File: config.mk
export PLATFORM = asap7
export DESIGN_NAME = toggle_bank
export DESIGN_NICKNAME = d
export VERILOG_FILES = /design/src/rtl/toggle_bank.sv
export SDC_FILE = /design/constraint.sdc
export NUM_CORES = 1
export LEC_CHECK = 0
export BUFFER_PORTS_ARGS = -buffer_cell BUFx2_ASAP7_75t_R
export CORE_MARGIN = 1
export CORE_UTILIZATION = 55
export CORNER = BC
export CTS_CLUSTER_DIAMETER = 25
export DETAILED_ROUTE_END_ITERATION = 7
export PLACE_DENSITY = 0.94
export SYNTH_ARGS = -nofsm -noshare
export SYNTH_HDL_FRONTEND = slang
export SYNTH_SLANG_ARGS = --single-unit
File: constraint.sdc
# times in ps, capacitances in fF
create_clock -name clk -period 254 [get_ports clk]
set_input_delay 38.1 -clock clk [delete_from_list [all_inputs] [get_ports clk]]
set_output_delay 38.1 -clock clk [all_outputs]
set_load 1 [all_outputs]
File: src/rtl/toggle_bank.sv
// toggle_bank: N-channel bank of synchronous toggle flip-flops with edge,
// level, chained-counter and hold modes, per-channel clear, per-channel
// change strobes and a counter wrap strobe.
module toggle_bank #(
  parameter int             N         = 8,
  parameter logic [N-1:0]   RESET_VAL = '0
) (
  input  logic         clk,
  input  logic         r,
  input  logic [1:0]   mode,
  input  logic [N-1:0] t,
  input  logic [N-1:0] clr,
  output logic [N-1:0] q,
  output logic [N-1:0] chg,
  output logic         wrap
);

  localparam logic [1:0] MODE_EDGE  = 2'd0;
  localparam logic [1:0] MODE_LEVEL = 2'd1;
  localparam logic [1:0] MODE_COUNT = 2'd2;
  localparam logic [1:0] MODE_HOLD  = 2'd3;

  logic [N-1:0] t_d;
  logic [N-1:0] rise;
  logic [N-1:0] q_n;
  logic [N-1:0] q_clr;
  logic         wrap_n;

  // Rising-edge detect of each toggle request against the previous cycle.
  assign rise = t & ~t_d;

  // Per-mode next state; clear is applied afterwards so carries still ripple.
  always_comb begin
    q_n = q;
    unique case (mode)
      MODE_EDGE:  q_n = q ^ rise;
      MODE_LEVEL: q_n = q ^ t;
      MODE_COUNT: q_n = rise[0] ? q + {{(N-1){1'b0}}, 1'b1} : q;
      MODE_HOLD:  q_n = q;
      default:    q_n = q;
    endcase
  end

  assign q_clr  = q_n & ~clr;
  // Rollover is flagged from the increment itself, even if clr masks it.
  assign wrap_n = (mode == MODE_COUNT) && rise[0] && (&q);

  // Edge-detect history follows t unconditionally, including reset and hold,
  // so a level already high at reset release or mode switch never toggles.
  always_ff @(posedge clk) begin
    t_d <= t;
  end

  // Channel state and strobes; reset wins over clear, clear over toggle.
  always_ff @(posedge clk) begin
    if (r) begin
      q    <= RESET_VAL;
      chg  <= '0;
      wrap <= 1'b0;
    end else begin
      q    <= q_clr;
      chg  <= q ^ q_clr;
      wrap <= wrap_n;
    end
  end

endmodule

==> flow_summary.ini, run 1 <==
[clock_tree]
clk_pin_slew_ps = 33
htree_levels = 1
clkLatencyLatePin_ps = 38
post-cts-setup-buffers = 0
cts_made_buffers = 3
cts_buffer_depth = 2
cts_sinks = 25
root_buffer = BUFx2
cts_tree = done
post_cts_resized = 0

[power]
power.total_uw = 319
power.leakage_uw = 0.0122
ir_worst_vdd_uv = 8360
powerDensity_nw_per_um2 = 16000

[yosys]
synth.avg_cell_area_um2 = 0.134
mappedNetlistArea_um2 = 15.3
synth_cell_types = 23
seq_area_frac_synth_pct = 47.6
yosysWarnings = 1
ys_ff_latch = 25
syn_nets = 134
syn_inst = 114

[final_layout]
mostFrequentLayoutCells = BUFx2 (47), INVx1 (27), DFFHQNx1 (25)
final_common_cell = BUFx2
final_nets = 180
areaGrowthSynthToFinish_pct = 30.1
antenna_cells = 0
design_area_um2 = 19.9
layout-drive-gt1-share_pct = 52.2

[worst_hold_path]
hold_class = in -> reg
hold_path_startpoint = t[7]

[place]
dp_hpwl_um = 209
gp_congestion = 0.461
placement.cell_area_um2 = 18.7
place_ws_ps = 60.4
port_buffers = 36

[die]
core_area_um2 = 26.9
die_h_um = 7.28
die_w_um = 7.28
rows = 19
die_area_um2 = 52.9
io_pins = 37
initial_core_util_pct = 57.0

[global_route]
grt_pass1_wl_um = 446
grt_use_total_pct = 6.70
overflow = 0
grt_start_max_net_pins = 18
grt_pass1_vias = 1133

[worst_setup_path]
r2r-start = q[0]
cp.arrival_ps = 212
start_kind = register
path_delay_family = simple AND/OR/NAND/NOR gates
critPathSlowestCell = DFFHQNx1
end_kind = register
path_buf_inv = 0
worst-path-max-fanout = 8
crit_start = q[0]
max_stage_delay_ps = 52
cp.required_ps = 283
crit_path_cell_trace = NOR2x2 > AND4x1 > AO33x2 > XNOR2x1 > AND3x2
path_class = reg -> reg

[route]
antenna_left = 0
drtIter0Drc = 18
avgRoutedWirePerCell_um = 1.37
drcViolationCount = 0
vias_per_cell = 5.50
first_pass_iters = 2
num_vias = 1083
wl_um = 269

[sta]
setup_viol = 0
rsz0062_at_grt = false
finalWorstSetupSlack_ps = 71.4
fin_crit_sh_pct = 71.9
fin_worst_skew_ps = 3.10
tightestPinTransition_ps = 72.6
clock.fmax_mhz = 5480
timing.hold.ws_ps = 9.31
fin_crit_ps = 183
hold_viol = 0
fin_setup_tns_ps = 0
max-slew-margin-rel_pct = 77.3
slew_violations = 0

[outcome]
status = finished clean

[flow_run]
drv_cap = 0
==> registers in the layout, indices dropped and copies added, names as in the netlist <==
register  flops
chg           8
q             8
t_d           8
wrap          1
==> logic make-up after synthesis <==
family | synth area share (%)
compound gates | 15.4
flops | 47.6
buf+inv | 10.9
xor+xnor | 8.48
simple gates | 17.6
==> timing repair <==
action                                  in CTS  in global routing
hold endpoints to repair                     8                  0
endpoints found under the setup margin       0                  0
hold buffers                                 8                  0
==> layer usage <==
| metal | share of wire [%] | wire (µm) | GRT usage (%) |
|---|---|---|---|
| M5 | 5.9 | 16 | 3.07 |
| M7 | 0 | 0 | 0 |
| M2 | 35 | 95 | 13.2 |
| M6 | 0 | 0 | 0 |
| M3 | 49 | 133 | 13.9 |
| M4 | 8.9 | 24 | 2.60 |
==> cell type report <==
class,instances,area [µm²]
Timing Repair Buffer,44,3.21
Sequential cell,25,7.29
Fill cell,125,6.95
Tap cell,38,1.11
Inverter,29,1.30
Multi-Input combinational cell,57,6.36
Clock buffer,4,0.656
==> metrics by stage <==
step | utilization, % | cells
2_1_floorplan | - | 114
3_3_place_gp | 69.5 | 185
3_5_place_dp | 69.5 | 185
4_1_cts | 74.1 | 197
5_1_grt | 74.1 | 197
6_report | 74.1 | 197
==> path summary, 6_finish.rpt <==
| kind | endpoint | slack [ps] | depth (start not counted) |
|---|---|---|---|
| setup / recovery | q[4] | 71 | 5 |
| hold / removal | t_d[7] | 9 | 2 |
| setup reg to reg | q[4] | 71 | 5 |
| hold reg to reg | wrap | 56 | 2 |
==> synth_stat cells (all sizes together) <==
| master | count | area, µm² |
|---|---|---|
| NOR2 | 4 | 0.408 |
| AO31 | 1 | 0.233 |
| DFFHQN | 25 | 7.29 |
| AND4 | 1 | 0.102 |
| NAND2 | 5 | 0.437 |
| AND3 | 9 | 0.802 |
| XNOR2 | 8 | 1.30 |
| OA21 | 2 | 0.204 |
| OA211 | 13 | 1.52 |
| AND2 | 5 | 0.437 |
| OR3 | 3 | 0.277 |
| AO21 | 3 | 0.262 |
| OR2 | 1 | 0.117 |
| INV | 29 | 1.30 |
| AND5 | 1 | 0.117 |
| AO33 | 1 | 0.146 |
| BUF | 3 | 0.365 |
==> where the power goes <==
group          leakage (µW)  switching, µW  internal (µW)
sequential          0.00398           3.54            153
clock              0.000587           48.3           68.8
combinational       0.00762           18.1           27.3
total                0.0122           70.0            249
==> worst reg2reg max path, delay by kind of cell, from the launching register on <==
kind                      cells  stage delay, ps
and+or+nand+nor               3              74
xor gates and xnor gates      1              16
DFF                           1              52
AOI/OAI and AO/OA             1              32
(Power assumes the default switching activity.)
==> run 2: changes to the inputs <==
Settings changed: CORE_UTILIZATION 55 to 51, PLACE_DENSITY 0.94 to 0.89.
Clock period 254 ps to 190 ps, I/O delays scaled along.
==> run 2 against run 1 <==
- critical path depth stayed put
- global-route usage is 0.65 points lower
- first-iteration DRC count is 39% lower
- clock-buffer cell count stayed put
==> flow_summary.ini, run 2 (synthesized netlist as in run 1, its figures left out) <==
[sta]
clock.fmax_mhz = 5530
hold_viol = 0
tightestPinTransition_ps = 75.0
rsz0062_at_grt = false
slew_violations = 0
fin_crit_sh_pct = 95.2
fin_crit_ps = 181
fin_worst_skew_ps = 3.03
fin_setup_tns_ps = 0
max-slew-margin-rel_pct = 76.6
setup_viol = 0

[global_route]
grt_pass1_wl_um = 455
overflow = 0
grt_pass1_vias = 1158
grt_use_total_pct = 6.04
grt_start_max_net_pins = 18

[worst_setup_path]
end_kind = register
path_buf_inv = 0
cp.required_ps = 219
max_stage_delay_ps = 52
path_delay_family = simple AND/OR/NAND/NOR gates
cp.arrival_ps = 210
path_class = reg -> reg
crit_path_cell_trace = NOR2x2 > AND4x1 > AO33x2 > XNOR2x1 > AND3x2
start_kind = register
critPathSlowestCell = DFFHQNx1
worst-path-max-fanout = 8

[power]
pwr-share-clk_pct = 30.1
seq_power_share_pct = 53.6
ir_worst_vdd_uv = 9990
comb_power_share_pct = 16.3
switching_share_pct = 23.0
power.internal_uw = 301
powerDensity_nw_per_um2 = 19300
power.leakage_uw = 0.0123
power.switching_uw = 89.6

[clock_tree]
cts_tree = done
post-cts-setup-buffers = 0
cts_buffer_depth = 2
post_cts_resized = 0
htree_levels = 1
clkLatencyLatePin_ps = 37
root_buffer = BUFx2
clk_pin_slew_ps = 30
cts_sinks = 25
cts_made_buffers = 3

[place]
placement.cell_area_um2 = 18.8
dp_hpwl_um = 207
port_buffers = 36
gp_congestion = 0.464

[outcome]
status = finished clean

[final_layout]
antenna_cells = 0
mostFrequentLayoutCells = BUFx2 (53), INVx1 (27), DFFHQNx1 (25)
design_area_um2 = 20.2
final_common_cell = BUFx2
final_nets = 187
layout-drive-gt1-share_pct = 54.2
top_regs = chg: 8 flops, q: 8 flops, t_d: 8 flops
areaGrowthSynthToFinish_pct = 32.2

[flow_run]
drv_cap = 0

[route]
num_vias = 1115
drtIter0Drc = 11
first_pass_iters = 3
m2_length_um = 93
avgRoutedWirePerCell_um = 1.33
vias_per_cell = 5.47
drcViolationCount = 0
antenna_left = 0
wl_um = 271
wl_m4_um = 17
wl_m3_um = 142

[die]
die_h_um = 7.48
io_pins = 37
core_area_um2 = 27.7
die_w_um = 7.48
initial_core_util_pct = 55.3
rows = 19
die_area_um2 = 55.9

[worst_hold_path]
hold_class = in -> reg
run 2: changes by cell type in the layout (fill, tap and decap cells not counted), sizes merged:
cell,before,now
BUF,48,55
run 2: final cells by class:
cell class / count / area (µm²)
clock buffers: 4 / 0.452
fillers: 143 / 7.46
inverters: 29 / 1.30
multi-input cells: 57 / 6.36
flip-flops and latches: 25 / 7.29
well taps: 38 / 1.11
repair buffers: 51 / 3.73
run 2: final timing paths:
| path | from | end | slack (ps) | cells after the start |
|---|---|---|---|---|
| max | q[0] | q[4] | 9 | 5 |
| min | t[7] | t_d[7] | 2 | 2 |
| min reg2reg | q[4] | q[4] | 56 | 2 |
| max reg2reg | q[0] | q[4] | 9 | 5 |
run 2: power by group through the flow:
| stage | clock network, µW | registers, µW | logic, µW |
|---|---|---|---|
| final | 118 | 209 | 63.8 |
| after global routing | 125 | 210 | 66.7 |
| after CTS | 119 | 209 | 61.3 |
| after detailed placement | 0 | 216 | 57.6 |
| after global placement | 0 | 216 | 56.6 |
| after floorplan | 0 | 216 | 38.2 |
run 2: per-layer routing:
layer	track usage (%)	part of all wire, %	up-vias
M1	-	-	465
M2	11.3	34	574
M3	12.9	52	51
M4	2.10	6.3	25
M5	3.10	6.6	0
M6	0	0	0
M7	0	0	-
run 2: what timing repair did:
action                                  4_1_cts  5_1_grt
hold buffers                                  8        6
endpoints found under the setup margin        0        0
endpoints found under the hold margin         8        6
run 2: through the flow:
step                util, %  hold slack [ps]  std cells  total power (µW)  worst slack [ps]
detailed placement     67.7             31.1        186               274              8.88
finish                 73.1             2.24        204               391              9.07
global placement       67.7             31.1        186               273              11.7
floorplan                 -             19.3        114               254              19.4
CTS                    71.5            0.552        198               389              9.50
global route           73.1           0.0363        204               401              5.81
==> run 3: changes to the inputs <==
Settings changed: ABC_AREA from default to 1, CORE_UTILIZATION 51 to 52.
==> run 3 against run 2 <==
- hold slack improved by 1.1 ps
- utilization shrank 3.4 points
- combinational power grew 11%
- sequential power barely moved
- non-clock buffer count increased by 2
- critical path type is now reg -> out
- register-to-register slack improved by 28 ps
- maximum frequency increased by 17%
- clock power is essentially flat
- sequential share of layout area shrank 3.8 points
- largest power group unchanged
- global-route usage increased by 0.32 points
- routed wire length is 4.8% higher
==> flow_summary.ini, run 3 <==
[outcome]
status = finished clean

[power]
powerDensity_nw_per_um2 = 17700
power.leakage_uw = 0.0130
power.total_uw = 399
ir_worst_vdd_uv = 9070

[sta]
fin_setup_tns_ps = 0
fin_crit_ps = 154
setup_viol = 0
slew_violations = 0
tightestPinTransition_ps = 38.4
max-slew-margin-rel_pct = 88.0
hold_viol = 0
fin_crit_sh_pct = 81.2
rsz0062_at_grt = false
timing.hold.ws_ps = 3.31
fin_worst_skew_ps = 2.94
clock.fmax_mhz = 6480

[place]
port_buffers = 36
gp_congestion = 0.490
dp_cells = 208
dp_hpwl_um = 242
placement.cell_area_um2 = 21.1

[die]
io_pins = 37
die_w_um = 7.78
initial_core_util_pct = 53.6
die_area_um2 = 60.6
core_area_um2 = 32.5
die_h_um = 7.78
rows = 21

[yosys]
mappedNetlistArea_um2 = 17.4
ys_ff_latch = 25
synth_cell_types = 19
syn_inst = 132
seq_area_frac_synth_pct = 41.9
yosysWarnings = 1
synth_area_leaders = DFFHQNx1 (42%), OAI21x1 (11%), NOR2x1 (7.0%), AND2x2 (6.0%), AOI21x1 (5.4%)
async_flop_share_pct = 0
ys.flop_type = DFFHQNx1
synthTopCellsByCount = DFFHQNx1 (25), INVx1 (21), OAI21x1 (16)
synth_largest_area_cell = DFFHQNx1
synth_top_area_share_pct = 41.9
syn_nets = 152
synth.most_common_cell = DFFHQNx1
synth.avg_cell_area_um2 = 0.132

[worst_setup_path]
r2r-start = q[1]
path_class = reg -> out
critPathCapture = q[4]
ff2ff_setup_slack_ps = 37
worst_r2r_endpoint = q[4]
cp.arrival_ps = 126
end_kind = primary output
start_kind = register
cp.required_ps = 162
worst-r2r-cell-count = 5
worst-path-max-fanout = 4
crit_start = q[4]

[final_layout]
stdcell_count = 227
design_area_um2 = 22.6
layout-drive-gt1-share_pct = 48.6
final_common_cell = BUFx2
fill_cells = 164
antenna_cells = 0
top_regs = chg: 8 flops, q: 8 flops, t_d: 8 flops
final_nets = 206
seqCellArea_um2 = 7.29
mostFrequentLayoutCells = BUFx2 (54), DFFHQNx1 (25), INVx1 (21)
areaGrowthSynthToFinish_pct = 29.9
multiInputGateArea_um2 = 8.72

[route]
m2_length_um = 89
num_vias = 1214
drcViolationCount = 0
antenna_left = 0
drtIter0Drc = 9
vias_per_cell = 5.35
avgRoutedWirePerCell_um = 1.25
wl_um = 284
wl_m3_um = 156
wl_m4_um = 20
first_pass_iters = 3

[worst_hold_path]
hold_class = in -> reg

[global_route]
overflow = 0
grt_use_total_pct = 6.36
grt_start_max_net_pins = 15
grt_pass1_wl_um = 492
grt_pass1_vias = 1275

[flow_run]
drv_cap = 0

[clock_tree]
cts_tree = done
clkLatencyLatePin_ps = 37
post-cts-setup-buffers = 0
post_cts_resized = 0
cts_sinks = 25
root_buffer = BUFx2
cts_made_buffers = 3
clk_pin_slew_ps = 31
hold_buffers = 9
htree_levels = 1
cts_buffer_depth = 2
==> run 3: cell families (layout without fill, tap and decap cells) <==
kind of cell / after synthesis / count (layout) / share of synthesized area, %
compound gates: 39 / 39 / 24.6
buf+inv: 26 / 79 / 7.96
flops: 25 / 25 / 41.9
simple gates: 42 / 42 / 25.5
==> run 3: per-stage QoR <==
| step | worst slack (ps) | utilization [%] |
|---|---|---|
| 3_3_place_gp | 28.1 | 64.9 |
| 3_5_place_dp | 25.5 | 64.9 |
| 6_report | 35.7 | 69.6 |
| 4_1_cts | 34.4 | 68.3 |
| 5_1_grt | 29.8 | 69.6 |
| 2_1_floorplan | 44.2 | - |
==> run 3: per-layer routing <==
| metal | part of all wire, % | up-vias | GRT usage [%] |
|---|---|---|---|
| M7 | 0 | - | 0 |
| M6 | 0 | 0 | 0 |
| M5 | 6.0 | 0 | 3.20 |
| M4 | 7.0 | 25 | 2.73 |
| M3 | 55 | 61 | 14.8 |
| M2 | 31 | 611 | 10.2 |
| M1 | - | 517 | - |
==> run 3: layout make-up <==
type,instances,share of cell area [%]
tap,42,5.42
multi-input combinational,81,38.6
inverter,22,4.52
timing repair buffer,53,17.2
clock buffer,4,2.00
sequential,25,32.3
==> run 3: where the power goes <==
group          switching (µW)  internal, µW
combinational            35.5          35.5
clock                    61.9          57.5
sequential               4.67           204
total                     102           297
==> run 3: worst min-delay path by stage <==
| stage | startpoint | end | slack, ps | cells past startpoint |
|---|---|---|---|---|
| floorplan | t[0] | t_d[0] | 19 | 0 |
| global placement | t[6] | t_d[6] | 31 | 1 |
| detailed placement | t[4] | t_d[4] | 31 | 1 |
| CTS | t[6] | t_d[6] | 0.02 | 2 |
| global route | t[0] | t_d[0] | 3 | 2 |
| finish | t[0] | t_d[0] | 3 | 2 |
==> run 3: critical path: stages (launching register included) <==
cell and delay [ps]:
DFFHQNx1 53, INVx1 19, BUFx2 17
